### config.mk
export PLATFORM = asap7
export DESIGN_NAME = ps2_keyboard_rx_flat
export DESIGN_NICKNAME = d
export VERILOG_FILES = /design/src/rtl/ps2_keyboard_rx_if.sv /design/src/rtl/ps2_keyboard_rx.sv /design/src/flat_wrapper.sv
export SDC_FILE = /design/constraint.sdc
export NUM_CORES = 1
export LEC_CHECK = 0
export BUFFER_PORTS_ARGS = -buffer_cell BUFx2_ASAP7_75t_R
export CORE_ASPECT_RATIO = 0.7
export CORE_UTILIZATION = 40
export CORNER = TC
export DETAILED_ROUTE_END_ITERATION = 10
export SYNTH_ARGS = -nofsm -noshare
export SYNTH_HDL_FRONTEND = slang
export SYNTH_SLANG_ARGS = --single-unit
### constraint.sdc
# times in ps, capacitances in fF
create_clock -name clk -period 557 [get_ports clk]
set_input_delay 83.55 -clock clk [delete_from_list [all_inputs] [get_ports clk]]
set_output_delay 83.55 -clock clk [all_outputs]
set_load 2 [all_outputs]
### src/rtl/ps2_keyboard_rx_if.sv
// ---------------------------------------------------------------------------
// ps2_keyboard_rx_if
// Signal bundle between the PS/2 pins / keyboard driver and ps2_keyboard_rx.
//   rx_en        : receive enable (driver -> receiver)
//   ps2c, ps2d   : raw PS/2 clock and data from the pins
//   letter_case  : 0 = lowercase, 1 = uppercase ASCII letters
//   rx_done_tick : one-cycle pulse per accepted frame
//   rx_data      : last accepted scan-code byte
//   ascii_code   : combinational ASCII translation of rx_data
//   parity_err   : one-cycle pulse on a rejected frame (PS2_PARITY_CHECK_EN only)
// Modports: slave = receiver side, master = driver/pin side.
// ---------------------------------------------------------------------------
interface ps2_keyboard_rx_if;
  logic       rx_en;
  logic       ps2c;
  logic       ps2d;
  logic       letter_case;
  logic       rx_done_tick;
  logic [7:0] rx_data;
  logic [7:0] ascii_code;
`ifdef PS2_PARITY_CHECK_EN
  logic       parity_err;

  modport slave (
    input  rx_en, ps2c, ps2d, letter_case,
    output rx_done_tick, rx_data, ascii_code, parity_err
  );
  modport master (
    output rx_en, ps2c, ps2d, letter_case,
    input  rx_done_tick, rx_data, ascii_code, parity_err
  );
`else
  modport slave (
    input  rx_en, ps2c, ps2d, letter_case,
    output rx_done_tick, rx_data, ascii_code
  );
  modport master (
    output rx_en, ps2c, ps2d, letter_case,
    input  rx_done_tick, rx_data, ascii_code
  );
`endif
endinterface

### src/rtl/ps2_keyboard_rx.sv
// ---------------------------------------------------------------------------
// ps2_keyboard_rx
// PS/2 keyboard receive front end: synchronises and deglitches ps2c,
// deserialises 11-bit device-to-host frames, presents the scan code with a
// one-cycle done tick and translates it (Set 2) to ASCII.
// Ports:
//   clk   : system clock, rising edge
//   reset : synchronous reset, active low
//   bus   : ps2_keyboard_rx_if.slave (rx_en, ps2c, ps2d, letter_case in;
//           rx_done_tick, rx_data, ascii_code [, parity_err] out)
// Optional feature macro: PS2_PARITY_CHECK_EN -- when defined, frames with a
// bad stop bit or even parity are rejected and parity_err pulses instead.
// ---------------------------------------------------------------------------
module ps2_keyboard_rx #(
  parameter int unsigned FILTER_LEN     = 8,
  parameter int unsigned TIMEOUT_CYCLES = 20000
) (
  input  logic              clk,
  input  logic              reset,
  ps2_keyboard_rx_if.slave  bus
);

  localparam int unsigned TMO_W   = $clog2(TIMEOUT_CYCLES + 1);
  localparam int unsigned FRAME_W = 11;
  localparam int unsigned CNT_W   = 4;

  typedef enum logic [1:0] {IDLE, DPS, LOAD} state_e;

  logic                  ps2c_meta_q, ps2c_sync_q;
  logic                  ps2d_meta_q, ps2d_sync_q;
  logic [FILTER_LEN-1:0] filter_q, filter_d;
  logic                  fclk_q, fclk_d;
  logic                  fall_c;

  state_e                state_q;
  logic [CNT_W-1:0]      bit_cnt_q;
  logic [TMO_W-1:0]      tmo_q;
  logic [FRAME_W-1:0]    frame_q, frame_d;
  logic [7:0]            rx_data_q;
  logic                  rx_done_tick_q;
  logic [7:0]            ascii_c;
  logic [7:0]            letter_c;
  logic                  unused_start_c;
`ifdef PS2_PARITY_CHECK_EN
  logic                  parity_err_q;
`endif

  // Synchronisers and clock deglitch filter; all idle-high out of reset.
  always_ff @(posedge clk) begin
    if (!reset) begin
      ps2c_meta_q <= 1'b1;
      ps2c_sync_q <= 1'b1;
      ps2d_meta_q <= 1'b1;
      ps2d_sync_q <= 1'b1;
      filter_q    <= '1;
      fclk_q      <= 1'b1;
    end else begin
      ps2c_meta_q <= bus.ps2c;
      ps2c_sync_q <= ps2c_meta_q;
      ps2d_meta_q <= bus.ps2d;
      ps2d_sync_q <= ps2d_meta_q;
      filter_q    <= filter_d;
      fclk_q      <= fclk_d;
    end
  end

  // Filtered clock switches only on a fully settled filter window.
  always_comb begin
    filter_d = {ps2c_sync_q, filter_q[FILTER_LEN-1:1]};
    fclk_d   = fclk_q;
    if (filter_d == '1) begin
      fclk_d = 1'b1;
    end else if (filter_d == '0) begin
      fclk_d = 1'b0;
    end
    fall_c  = fclk_q & ~fclk_d;
    frame_d = {ps2d_sync_q, frame_q[FRAME_W-1:1]};
  end

  // The start bit ends up in frame_q[0] and is deliberately not checked.
  assign unused_start_c = frame_q[0];

  // Receive FSM; rx_done_tick is set on the edge entering LOAD so it is
  // high exactly while the FSM sits in LOAD.
  always_ff @(posedge clk) begin
    if (!reset) begin
      state_q        <= IDLE;
      bit_cnt_q      <= '0;
      tmo_q          <= '0;
      frame_q        <= '0;
      rx_data_q      <= 8'h00;
      rx_done_tick_q <= 1'b0;
`ifdef PS2_PARITY_CHECK_EN
      parity_err_q   <= 1'b0;
`endif
    end else begin
      rx_done_tick_q <= 1'b0;
`ifdef PS2_PARITY_CHECK_EN
      parity_err_q   <= 1'b0;
`endif
      case (state_q)
        IDLE: begin
          tmo_q <= '0;
          if (fall_c && bus.rx_en) begin
            frame_q   <= frame_d;
            bit_cnt_q <= CNT_W'(9);
            state_q   <= DPS;
          end
        end
        DPS: begin
          if (fall_c) begin
            frame_q <= frame_d;
            tmo_q   <= '0;
            if (bit_cnt_q == '0) begin
              state_q <= LOAD;
`ifdef PS2_PARITY_CHECK_EN
              // Stop bit must be 1 and data+parity must have odd weight.
              if (frame_d[10] && (^frame_d[9:1])) begin
                rx_data_q      <= frame_d[8:1];
                rx_done_tick_q <= 1'b1;
              end else begin
                parity_err_q   <= 1'b1;
              end
`else
              rx_data_q      <= frame_d[8:1];
              rx_done_tick_q <= 1'b1;
`endif
            end else begin
              bit_cnt_q <= bit_cnt_q - CNT_W'(1);
            end
          end else if (tmo_q == TMO_W'(TIMEOUT_CYCLES - 1)) begin
            // Device stopped clocking mid-frame: drop the partial frame.
            state_q   <= IDLE;
            tmo_q     <= '0;
            bit_cnt_q <= '0;
          end else begin
            tmo_q <= tmo_q + TMO_W'(1);
          end
        end
        LOAD: begin
          state_q <= IDLE;
        end
        default: begin
          state_q <= IDLE;
        end
      endcase
    end
  end

  // Set-2 scan code to ASCII; letters are resolved to lowercase first.
  always_comb begin
    ascii_c  = 8'h00;
    letter_c = 8'h00;
    case (rx_data_q)
      8'h1C: letter_c = 8'h61;
      8'h32: letter_c = 8'h62;
      8'h21: letter_c = 8'h63;
      8'h23: letter_c = 8'h64;
      8'h24: letter_c = 8'h65;
      8'h2B: letter_c = 8'h66;
      8'h34: letter_c = 8'h67;
      8'h33: letter_c = 8'h68;
      8'h43: letter_c = 8'h69;
      8'h3B: letter_c = 8'h6A;
      8'h42: letter_c = 8'h6B;
      8'h4B: letter_c = 8'h6C;
      8'h3A: letter_c = 8'h6D;
      8'h31: letter_c = 8'h6E;
      8'h44: letter_c = 8'h6F;
      8'h4D: letter_c = 8'h70;
      8'h15: letter_c = 8'h71;
      8'h2D: letter_c = 8'h72;
      8'h1B: letter_c = 8'h73;
      8'h2C: letter_c = 8'h74;
      8'h3C: letter_c = 8'h75;
      8'h2A: letter_c = 8'h76;
      8'h1D: letter_c = 8'h77;
      8'h22: letter_c = 8'h78;
      8'h35: letter_c = 8'h79;
      8'h1A: letter_c = 8'h7A;
      8'h45: ascii_c  = 8'h30;
      8'h16: ascii_c  = 8'h31;
      8'h1E: ascii_c  = 8'h32;
      8'h26: ascii_c  = 8'h33;
      8'h25: ascii_c  = 8'h34;
      8'h2E: ascii_c  = 8'h35;
      8'h36: ascii_c  = 8'h36;
      8'h3D: ascii_c  = 8'h37;
      8'h3E: ascii_c  = 8'h38;
      8'h46: ascii_c  = 8'h39;
      8'h29: ascii_c  = 8'h20;
      8'h5A: ascii_c  = 8'h0D;
      8'h66: ascii_c  = 8'h08;
      default: ascii_c = 8'h00;
    endcase
    if (letter_c != 8'h00) begin
      ascii_c = bus.letter_case ? (letter_c - 8'h20) : letter_c;
    end
  end

  assign bus.rx_done_tick = rx_done_tick_q;
  assign bus.rx_data      = rx_data_q;
  assign bus.ascii_code   = ascii_c;
`ifdef PS2_PARITY_CHECK_EN
  assign bus.parity_err   = parity_err_q;
`endif

endmodule

### src/flat_wrapper.sv
// flat-port wrapper written by rule: the top's interface ports become plain ports
module ps2_keyboard_rx_flat 
#(
  parameter int unsigned FILTER_LEN     = 8,
  parameter int unsigned TIMEOUT_CYCLES = 20000
)
  (clk, reset, bus_rx_en, bus_ps2c, bus_ps2d, bus_letter_case, bus_rx_done_tick, bus_rx_data, bus_ascii_code);
  ps2_keyboard_rx_if bus_i ();
  input  logic clk;
  input  logic reset;
  input wire logic [$bits(bus_i.rx_en)-1:0] bus_rx_en;
  input wire logic [$bits(bus_i.ps2c)-1:0] bus_ps2c;
  input wire logic [$bits(bus_i.ps2d)-1:0] bus_ps2d;
  input wire logic [$bits(bus_i.letter_case)-1:0] bus_letter_case;
  output wire logic [$bits(bus_i.rx_done_tick)-1:0] bus_rx_done_tick;
  output wire logic [$bits(bus_i.rx_data)-1:0] bus_rx_data;
  output wire logic [$bits(bus_i.ascii_code)-1:0] bus_ascii_code;
  assign bus_i.rx_en = bus_rx_en;
  assign bus_i.ps2c = bus_ps2c;
  assign bus_i.ps2d = bus_ps2d;
  assign bus_i.letter_case = bus_letter_case;
  assign bus_rx_done_tick = bus_i.rx_done_tick;
  assign bus_rx_data = bus_i.rx_data;
  assign bus_ascii_code = bus_i.ascii_code;
  ps2_keyboard_rx #(.FILTER_LEN(FILTER_LEN), .TIMEOUT_CYCLES(TIMEOUT_CYCLES)) u_core (.clk(clk), .reset(reset), .bus(bus_i));
endmodule
==> impl_metrics.tcl, run 1 <==
set metrics [dict create \
    start_util_pct 40.8 \
    synth.distinct_cells 31 \
    clockRootBuffer "BUFx4" \
    sw_frac_of_total_pct 23.0 \
    first_iter_violations 140 \
    clock_sink_count 51 \
    synth_common_cells "DFFHQNx1, AND3x1, INVx1" \
    p_int_w 0.000131 \
    n_antenna_cell 0 \
    critPathArrivalTime_ps 424 \
    timing.final.hold_violations 0 \
    cp_startpoint_kind "flop" \
    ff2ff_setup_slack_ps 169 \
    grt_pass1_vias 2592 \
    worst_r2r_endpoint "u_core.bit_cnt_q[0]" \
    ctsLongestPathBuffers 2 \
    synthesis.nets 336 \
    proportion_of_synthesized_chip_area_in_sequential_cells_pct 36.2 \
    p_per_area_nw_per_um2 3900 \
    final_layout_size_suffix_gt1_share_pct 30.9 \
    grt_start_max_net_pins 37 \
    gp_congestion 0.595 \
    globalRoute.totalOverflow 0 \
    yosys.area.top_type "DFFHQNx1" \
    basic_gate_share_of_the_synthesized_area_counting_and_or_nand_and_nor_cells_pct 28.4 \
    holdCritPathClass "reg -> reg" \
    wl_m4_um 91 \
    wire_per_inst_um 1.89 \
    die_y_um 10.5 \
    yosys-top-cells-area "DFFHQNx1, OA211x2, AND3x1" \
    ys_warn_count 1 \
    io_buffers 21 \
    worst-slew-pin-transition_ps 127 \
    report.final.setup_viol 0 \
    timing.final.crit_period_ps 507 \
    via_count 3059 \
    design.portCount 23 \
    cap_violations 0 \
    row_count 31 \
    critPathLaunch "u_core.bus.rx_data[3]" \
    m2Wirelength_um 335 \
    cts.hold.buffers_added 0 \
    detail_route.vias_per_cell 7.67 \
    flow.area_growth_from_synthesis_pct 6.03 \
    drt_pass1_iterations 4 \
    power.leakage_nw 44.0 \
    clock_latency_ps 60 \
    synth_comb_area_leader "simple AND/OR/NAND/NOR gates" \
    maxSlewHeadroom_pct 60.4 \
    post_synth.cell_area_avg_um2 0.125 \
    detail_route.wirelength_um 755 \
    post_synthesis_cells 330 \
    rsz0062_at_grt "false" \
    finalCritPeriodShare_pct 91.1 \
    post-place-cells 391 \
    grtUsageTotal_pct 6.33 \
    clk_pin_slew_ps 28 \
    seqPwrFrac_pct 63.7 \
    synth_adder_area_share_pct 0 \
    chipWidth_um 14.1 \
    ant_nets 0 \
    net-switching-power_w 0.0000390 \
    clock_skew_after_layout_ps 4.30 \
    clock_tree_from_tritoncts "done" \
    final_cells 399 \
    worst_r2r_path_depth 7 \
    synthesis.area_um2 41.1 \
    global_route_wire_length_before_repair_um 1240 \
    multi_input_area_um2 23.2 \
    crit_fanout 15 \
    m3RoutedLength_um 313 \
    core-area_um2 101 \
    cts.htree.levels 2 \
    setup_buffers_after_cts 0 \
    synth_xor_xnor_area_share_pct 3.16 \
    max_freq_ghz 1.97 \
    crit_required_ps 473 \
    sequential_cell_area_um2 14.9 \
    dp_hpwl_um 532 \
    synthMostInstantiatedCell "DFFHQNx1" \
    cts-resized-gates 0 \
    post-route-drc-count 0 \
    final_nets 342 \
    fillerInstances 483 \
    path_class "reg -> out" \
    cts_inserted_buffers 5 \
    timing_max_transition_violations_final 0 \
    clock_power_share_pct 34.4 \
    reg2reg_from "u_core.ps2c_sync_q" \
    status "completed" \
    fp.dieArea_um2 148 \
    timing.setup.tns_ps 0 \
    synth_async_sr_flop_share_pct 0 \
    combinational_cell_fraction_of_total_power_pct 1.9 \
    critPathCaptureType "primary output" \
    synthDominantCellAreaShare_pct 36.2 \
    timing.critical_path.to "bus_ascii_code[5]" \
    ir_drop_uv 1180 \
    ys.flop_type "DFFHQNx1" \
    synth_compound_gate_area_share_pct 24.8 \
    synth-seq-cells 51 \
]
routing by layer:
layer	vias up	GRT usage [%]	part of all wire, %
M1	1209	-	-
M2	1618	17.3	44
M3	209	9.95	41
M4	23	2.50	12
M5	0	1.40	1.9
M6	0	0	0
M7	-	0	0
flip-flops by register name, indices dropped and copies added, names as in the netlist:
signal,flops
u_core.ps2d_meta_q,1
u_core.fclk_q,1
u_core.state_q,2
u_core.ps2d_sync_q,1
u_core.ps2c_meta_q,1
u_core.bit_cnt_q,4
u_core.bus.rx_data,8
u_core.bus.rx_done_tick,1
u_core.filter_q,7
u_core.ps2c_sync_q,1
u_core.tmo_q,15
u_core.frame_q,9
through the flow:
stage / power (W) / util (%) / hold slack [ps] / setup WS [ps] / instance area, µm²
after global routing: 0.000174 / 43.2 / 40.1 / 35.8 / 43.6
after CTS: 0.000171 / 43.2 / 41.6 / 53.5 / 43.6
after global placement: 0.000116 / 42.4 / 45.8 / 126 / 42.7
final: 0.000170 / 43.2 / 42.5 / 49.6 / 43.6
after floorplan: 0.000116 / - / 45.7 / 172 / 41.1
after detailed placement: 0.000116 / 42.4 / 46.0 / 123 / 42.7
cell usage in the layout (no fill, tap or decap):
| cell type | n |
|---|---|
| DFFHQNx1 | 51 |
| AND3x1 | 31 |
| INVx1 | 29 |
| AO21x1 | 28 |
| OA211x2 | 25 |
| AND2x2 | 23 |
| NAND2x1 | 21 |
| BUFx2 | 21 |
| AO32x1 | 14 |
| AND4x1 | 11 |
| OA21x2 | 10 |
| OR4x1 | 8 |
| OR3x1 | 8 |
| OR2x2 | 7 |
| XOR2x2 | 6 |
| AND5x1 | 6 |
| OAI21x1 | 6 |
| BUFx4 | 5 |
| NOR2x1 | 4 |
| AO221x1 | 4 |
| OR5x1 | 3 |
| AOI21x1 | 3 |
| NOR3x1 | 2 |
| INVx3 | 2 |
| AO22x1 | 1 |
| OA31x2 | 1 |
| XNOR2x2 | 1 |
| AOI211x1 | 1 |
| XNOR2x1 | 1 |
| AND2x4 | 1 |
| TIELOx1 | 1 |
| INVx6 | 1 |
| BUFx4f | 1 |
critical path, stage by stage (launching register included):
cell and delay (ps):
DFFHQNx1 99, INVx1 58, AND2x2 41, AO32x1 30
AO221x1 34, OR4x1 45, NAND2x1 14, OA21x2 22
BUFx2 20
how the worst min path moves through the flow:
| stage | startpoint | to | slack, ps | cells past startpoint |
|---|---|---|---|---|
| floorplan | u_core.ps2c_meta_q | u_core.ps2c_sync_q | 46 | 1 |
| global placement | u_core.ps2c_meta_q | u_core.ps2c_sync_q | 46 | 1 |
| detailed placement | u_core.ps2c_meta_q | u_core.ps2c_sync_q | 46 | 1 |
| CTS | bus_ps2c | u_core.ps2c_meta_q | 42 | 2 |
| global route | bus_ps2c | u_core.ps2c_meta_q | 40 | 2 |
| finish | u_core.ps2c_meta_q | u_core.ps2c_sync_q | 42 | 1 |
cell families after synthesis:
family	count (synthesis)
buffers and inverters	52
AND/OR/NAND/NOR	125
AO/OA/AOI/OAI	93
XOR/XNOR	8
other	1
flip-flops	51
cell type report:
type                       count  share of cell area [%]
sequential                    51                    34.1
clock buffer                   6                    1.44
timing repair buffer          21                    3.51
tap                           62                    4.15
clock inverter                 2                   0.435
tie                            1                   0.100
multi-input combinational    226                    53.1
inverter                      30                    3.08
power by group through the flow:
stage	clock [W]	sequential [W]	combinational [W]
final	0.0000584	0.000108	0.00000327
after global routing	0.0000624	0.000108	0.00000349
after CTS	0.0000592	0.000108	0.00000330
after detailed placement	0	0.000113	0.00000331
after global placement	0	0.000113	0.00000330
after floorplan	0	0.000113	0.00000295
Note: power is estimated with default switching activity, not from simulation.
==> run 2, diff against run 1 <==
--- a/config.mk
+++ b/config.mk
@@ -6,10 +6,14 @@
 export NUM_CORES = 1
 export LEC_CHECK = 0
 export BUFFER_PORTS_ARGS = -buffer_cell BUFx2_ASAP7_75t_R
+export CELL_PAD_IN_SITES_DETAIL_PLACEMENT = 1
+export CELL_PAD_IN_SITES_GLOBAL_PLACEMENT = 1
 export CORE_ASPECT_RATIO = 0.7
+export CORE_MARGIN = 0.5
 export CORE_UTILIZATION = 40
 export CORNER = TC
 export DETAILED_ROUTE_END_ITERATION = 10
+export PLACE_DENSITY_LB_ADDON = 0.1
 export SYNTH_ARGS = -nofsm -noshare
 export SYNTH_HDL_FRONTEND = slang
 export SYNTH_SLANG_ARGS = --single-unit
==> run 2 against run 1 <==
Compared with the run above:
- wire length is 9.3% higher
- sequential share of layout area is 0.53 points lower
- total power up 13%
- worst hold slack got worse by 2.2 ps
- clock skew increased by 1.8 ps
- die area is 16% lower
- critical path type unchanged
==> impl_metrics.tcl, run 2 (synthesized netlist as in run 1, its figures left out) <==
set metrics [dict create \
    largest_reg_flops 15 \
    report.final.setup_viol 0 \
    clock_sink_count 51 \
    cts_inserted_buffers 5 \
    clk_pin_slew_ps 32 \
    clockRootBuffer "BUFx4" \
    final_core_util_pct 43.9 \
    timing_max_transition_violations_final 0 \
    timing.critical_path.slowest_cell_delay_ps 101 \
    grt_start_max_net_pins 37 \
    row_count 31 \
    crit_required_ps 473 \
    register_with_the_highest_flop_count "u_core.tmo_q" \
    cpLargestDelayFamily "simple AND/OR/NAND/NOR gates" \
    ant_nets 0 \
    critPathArrivalTime_ps 432 \
    design_power_total_w 0.000193 \
    post-route-drc-count 0 \
    power.leakage_nw 44.8 \
    n_antenna_cell 0 \
    post-place-cells 391 \
    finalCritPeriodShare_pct 92.5 \
    final_cells 399 \
    dp_hpwl_um 602 \
    holdCritPathClass "in -> reg" \
    detail_route.wirelength_um 825 \
    ctsLongestPathBuffers 2 \
    flow.area_growth_from_synthesis_pct 7.70 \
    timing.final.crit_period_ps 515 \
    global_route_wire_length_before_repair_um 1300 \
    cap_violations 0 \
    m3RoutedLength_um 335 \
    fillerInstances 656 \
    final_nets 342 \
    first_iter_violations 109 \
    core-area_um2 101 \
    m2Wirelength_um 401 \
    grtUsageTotal_pct 8.09 \
    p_per_area_nw_per_um2 4350 \
    rsz0062_at_grt "false" \
    gp_congestion 0.604 \
    wire_per_inst_um 2.07 \
    final_layout_size_suffix_gt1_share_pct 30.9 \
    clock_latency_ps 61 \
    max_freq_ghz 1.94 \
    cp_cell_sequence "INVx1 -> AND2x2 -> AO32x1 -> AO221x1 -> OR4x1 -> NAND2x1 -> OA21x2 -> BUFx2" \
    wl_m4_um 76 \
    crit_path_top_delay_cell "DFFHQNx1" \
    maxSlewHeadroom_pct 58.1 \
    cp_startpoint_kind "flop" \
    cts.htree.levels 2 \
    timing.setup.tns_ps 0 \
    die_y_um 9.48 \
    layout_common_cells "DFFHQNx1, AND3x1, INVx1" \
    cts.hold.buffers_added 0 \
    status "completed" \
    ir_drop_uv 1780 \
    grt_pass1_vias 2685 \
    worst-slew-pin-transition_ps 134 \
    fp.dieArea_um2 124 \
    clock_skew_after_layout_ps 6.14 \
    critPathCaptureType "primary output" \
    globalRoute.totalOverflow 0 \
    design.portCount 23 \
    via_count 3043 \
    detail_route.vias_per_cell 7.63 \
    io_buffers 21 \
    clock_tree_from_tritoncts "done" \
    cp.buffers_inverters 2 \
    path_class "reg -> out" \
    crit_fanout 15 \
    drt_pass1_iterations 4 \
    start_util_pct 40.8 \
    chipWidth_um 13.1 \
    timing.final.hold_violations 0 \
    setup_buffers_after_cts 0 \
    cts-resized-gates 0 \
    mostFrequentLayoutCell "DFFHQNx1" \
]
-- run 2: changes by cell type in the layout (fill, tap and decap cells not counted), sizes merged --
cell     previous run  this run
BUF                27        28
CKINVDC             0         1
INV                32        30
-- run 2: per-stage QoR --
step                hold slack, ps  setup slack (ps)  instance area, µm²
floorplan                     45.7               172                41.1
global placement              47.0               123                42.7
detailed placement            46.8               114                42.7
CTS                           40.7              44.2                44.3
global route                  37.6              26.7                44.3
finish                        40.2              41.9                44.3
-- run 2: path summary, 6_finish.rpt --
kind	from	endpoint	slack, ps	cells after the start
hold reg to reg	u_core.ps2c_meta_q	u_core.ps2c_sync_q	46	1
hold / removal	bus_ps2c	u_core.ps2c_meta_q	40	2
setup reg to reg	u_core.ps2c_sync_q	u_core.bit_cnt_q[2]	169	7
setup / recovery	u_core.bus.rx_data[3]	bus_ascii_code[5]	42	8
-- run 2: layout make-up --
type                            count  area (µm²)  share of cell area [%]
Multi-Input combinational cell    226        23.2                    52.3
Sequential cell                    51        14.9                    33.6
Tap cell                           62        1.81                    4.09
Timing Repair Buffer               21        1.53                    3.46
Inverter                           30        1.34                    3.03
Clock buffer                        7        1.15                    2.60
Clock inverter                      1       0.350                   0.791
Tie cell                            1      0.0437                  0.0988
-- run 2: power breakdown --
part,internal (W),total (W),switching (W)
registers,0.000108,0.000108,0.000000340
clock network,0.0000434,0.0000811,0.0000377
logic,0.00000116,0.00000331,0.00000211
total,0.000152,0.000193,0.0000401
-- run 2: per-layer routing --
metal  part of all wire (%)  track usage (%)
M7                        0                0
M6                        0                0
M5                      1.5             1.29
M2                       49             22.7
M4                      9.2             3.00
M3                       41             12.6
==> run 3, diff against run 2 <==
--- a/config.mk
+++ b/config.mk
@@ -12,6 +12,7 @@
 export CORE_MARGIN = 0.5
 export CORE_UTILIZATION = 40
 export CORNER = TC
+export CTS_BUF_LIST = BUFx8_ASAP7_75t_R
 export DETAILED_ROUTE_END_ITERATION = 10
 export PLACE_DENSITY_LB_ADDON = 0.1
 export SYNTH_ARGS = -nofsm -noshare
==> run 3 against run 2 <==
Compared with the run above:
- global-route usage is essentially flat
- non-clock buffer count is the same
- utilization shrank 0.13 points
- via count grew 0.72%
==> impl_metrics.tcl, run 3 (synthesized netlist as in run 1, its figures left out) <==
set metrics [dict create \
    clock_tree_from_tritoncts "done" \
    maxSlewHeadroom_pct 57.8 \
    cts-resized-gates 0 \
    cp_startpoint_kind "flop" \
    grt_start_max_net_pins 37 \
    globalRoute.totalOverflow 0 \
    holdCritPathClass "reg -> reg" \
    layout_common_cells "DFFHQNx1, AND3x1, INVx1" \
    timing.final.hold_violations 0 \
    pre_cts_slack_ps 114 \
    row_count 31 \
    clock_skew_after_layout_ps 4.51 \
    drt_pass1_iterations 4 \
    io_buffers 21 \
    critPathCaptureType "primary output" \
    via_count 3065 \
    report.final.setup_viol 0 \
    rsz0062_at_grt "false" \
    clock_sink_count 51 \
    start_util_pct 40.8 \
    grt_util_m4_pct 2.90 \
    ir_drop_uv 1300 \
    timing.final.crit_period_ps 504 \
    clockRootBuffer "BUFx8" \
    final_nets 342 \
    timing.setup.tns_ps 0 \
    critPathArrivalTime_ps 421 \
    gr-usage-m3_pct 12.6 \
    global_route_wire_length_before_repair_um 1300 \
    design.portCount 23 \
    crit_fanout 15 \
    final_layout_size_suffix_gt1_share_pct 30.9 \
    power.leakage_nw 44.6 \
    mostFrequentLayoutCell "DFFHQNx1" \
    gp_congestion 0.604 \
    cts_inserted_buffers 5 \
    post-route-drc-count 0 \
    detail_route.vias_per_cell 7.68 \
    setup_buffers_after_cts 0 \
    m3RoutedLength_um 332 \
    core-area_um2 101 \
    register_with_the_highest_flop_count "u_core.tmo_q" \
    final_critical_path_setup_slack_ps 52.8 \
    grt.m2_usage_pct 22.6 \
    wl_m4_um 74 \
    finalCritPeriodShare_pct 90.5 \
    cts.hold.buffers_added 0 \
    cap_violations 0 \
    flow.area_growth_from_synthesis_pct 7.38 \
    crit_required_ps 473 \
    grt_pass1_vias 2689 \
    detail_route.wirelength_um 825 \
    fp.dieArea_um2 124 \
    dp_hpwl_um 602 \
    timing_max_transition_violations_final 0 \
    n_antenna_cell 0 \
    m2Wirelength_um 406 \
    status "completed" \
    wire_per_inst_um 2.07 \
    final_core_util_pct 43.8 \
    largest_reg_flops 15 \
    ant_nets 0 \
    max_freq_ghz 1.98 \
    chipWidth_um 13.1 \
    p_per_area_nw_per_um2 4190 \
    die_y_um 9.48 \
    timing.critical_path.slowest_cell_delay_ps 97 \
    cts.htree.levels 2 \
    cp_cell_sequence "INVx1 -> AND2x2 -> AO32x1 -> AO221x1 -> OR4x1 -> NAND2x1 -> OA21x2 -> BUFx2" \
    first_iter_violations 105 \
    clk_pin_slew_ps 20 \
    ctsLongestPathBuffers 2 \
    worst-slew-pin-transition_ps 135 \
    final_cells 399 \
    post-place-cells 391 \
    crit_path_top_delay_cell "DFFHQNx1" \
    path_class "reg -> out" \
    global_route.peak_usage_layer "M2" \
    grtUsageTotal_pct 8.06 \
    clock_latency_ps 51 \
]
[run 3: changes by cell type in the layout (fill, tap and decap cells not counted), sizes merged]
cell / delta
INV: +2
BUF: -2
[run 3: worst paths after layout]
check / slack [ps] / from / depth (start not counted) / to
max: 53 / u_core.bus.rx_data[3] / 8 / bus_ascii_code[5]
max reg2reg: 171 / u_core.ps2c_sync_q / 7 / u_core.bit_cnt_q[3]
min: 47 / u_core.ps2c_meta_q / 1 / u_core.ps2c_sync_q
min reg2reg: 47 / u_core.ps2c_meta_q / 1 / u_core.ps2c_sync_q
[run 3: per-layer routing]
layer  vias up  share of wire [%]
M7           -                  0
M6           0                  0
M5           0                1.5
M4          21                9.0
M3         166                 40
M2        1669                 49
M1        1209                  -
[run 3: through the flow]
stage | total power (W) | area, µm² | hold WS (ps)
floorplan | 0.000116 | 41.1 | 45.7
global placement | 0.000116 | 42.7 | 47.0
detailed placement | 0.000116 | 42.7 | 46.8
CTS | 0.000186 | 44.1 | 47.4
global route | 0.000189 | 44.1 | 49.0
finish | 0.000185 | 44.1 | 46.9
[run 3: critical path, delay by kind of cell (launching register included)]
kind / cells / cell delay [ps]
buf+inv: 2 / 80
simple gates: 3 / 103
flops: 1 / 97
compound gates: 3 / 86
[run 3: layout make-up]
cell class | count | area (µm²)
multi-input cells | 226 | 23.2
clock buffers | 5 | 0.875
fillers | 659 | 56.7
tie cells | 1 | 0.0437
well taps | 62 | 1.81
clock inverters | 3 | 0.496
flip-flops and latches | 51 | 14.9
inverters | 30 | 1.34
repair buffers | 21 | 1.53
[run 3: power by group]
part	total (W)	leakage [nW]	switching [W]	internal, W
Combinational	0.00000331	31.9	0.00000211	0.00000116
Clock	0.0000728	1.52	0.0000389	0.0000338
Sequential	0.000109	11.1	0.000000339	0.000108
Total	0.000185	44.6	0.0000414	0.000143
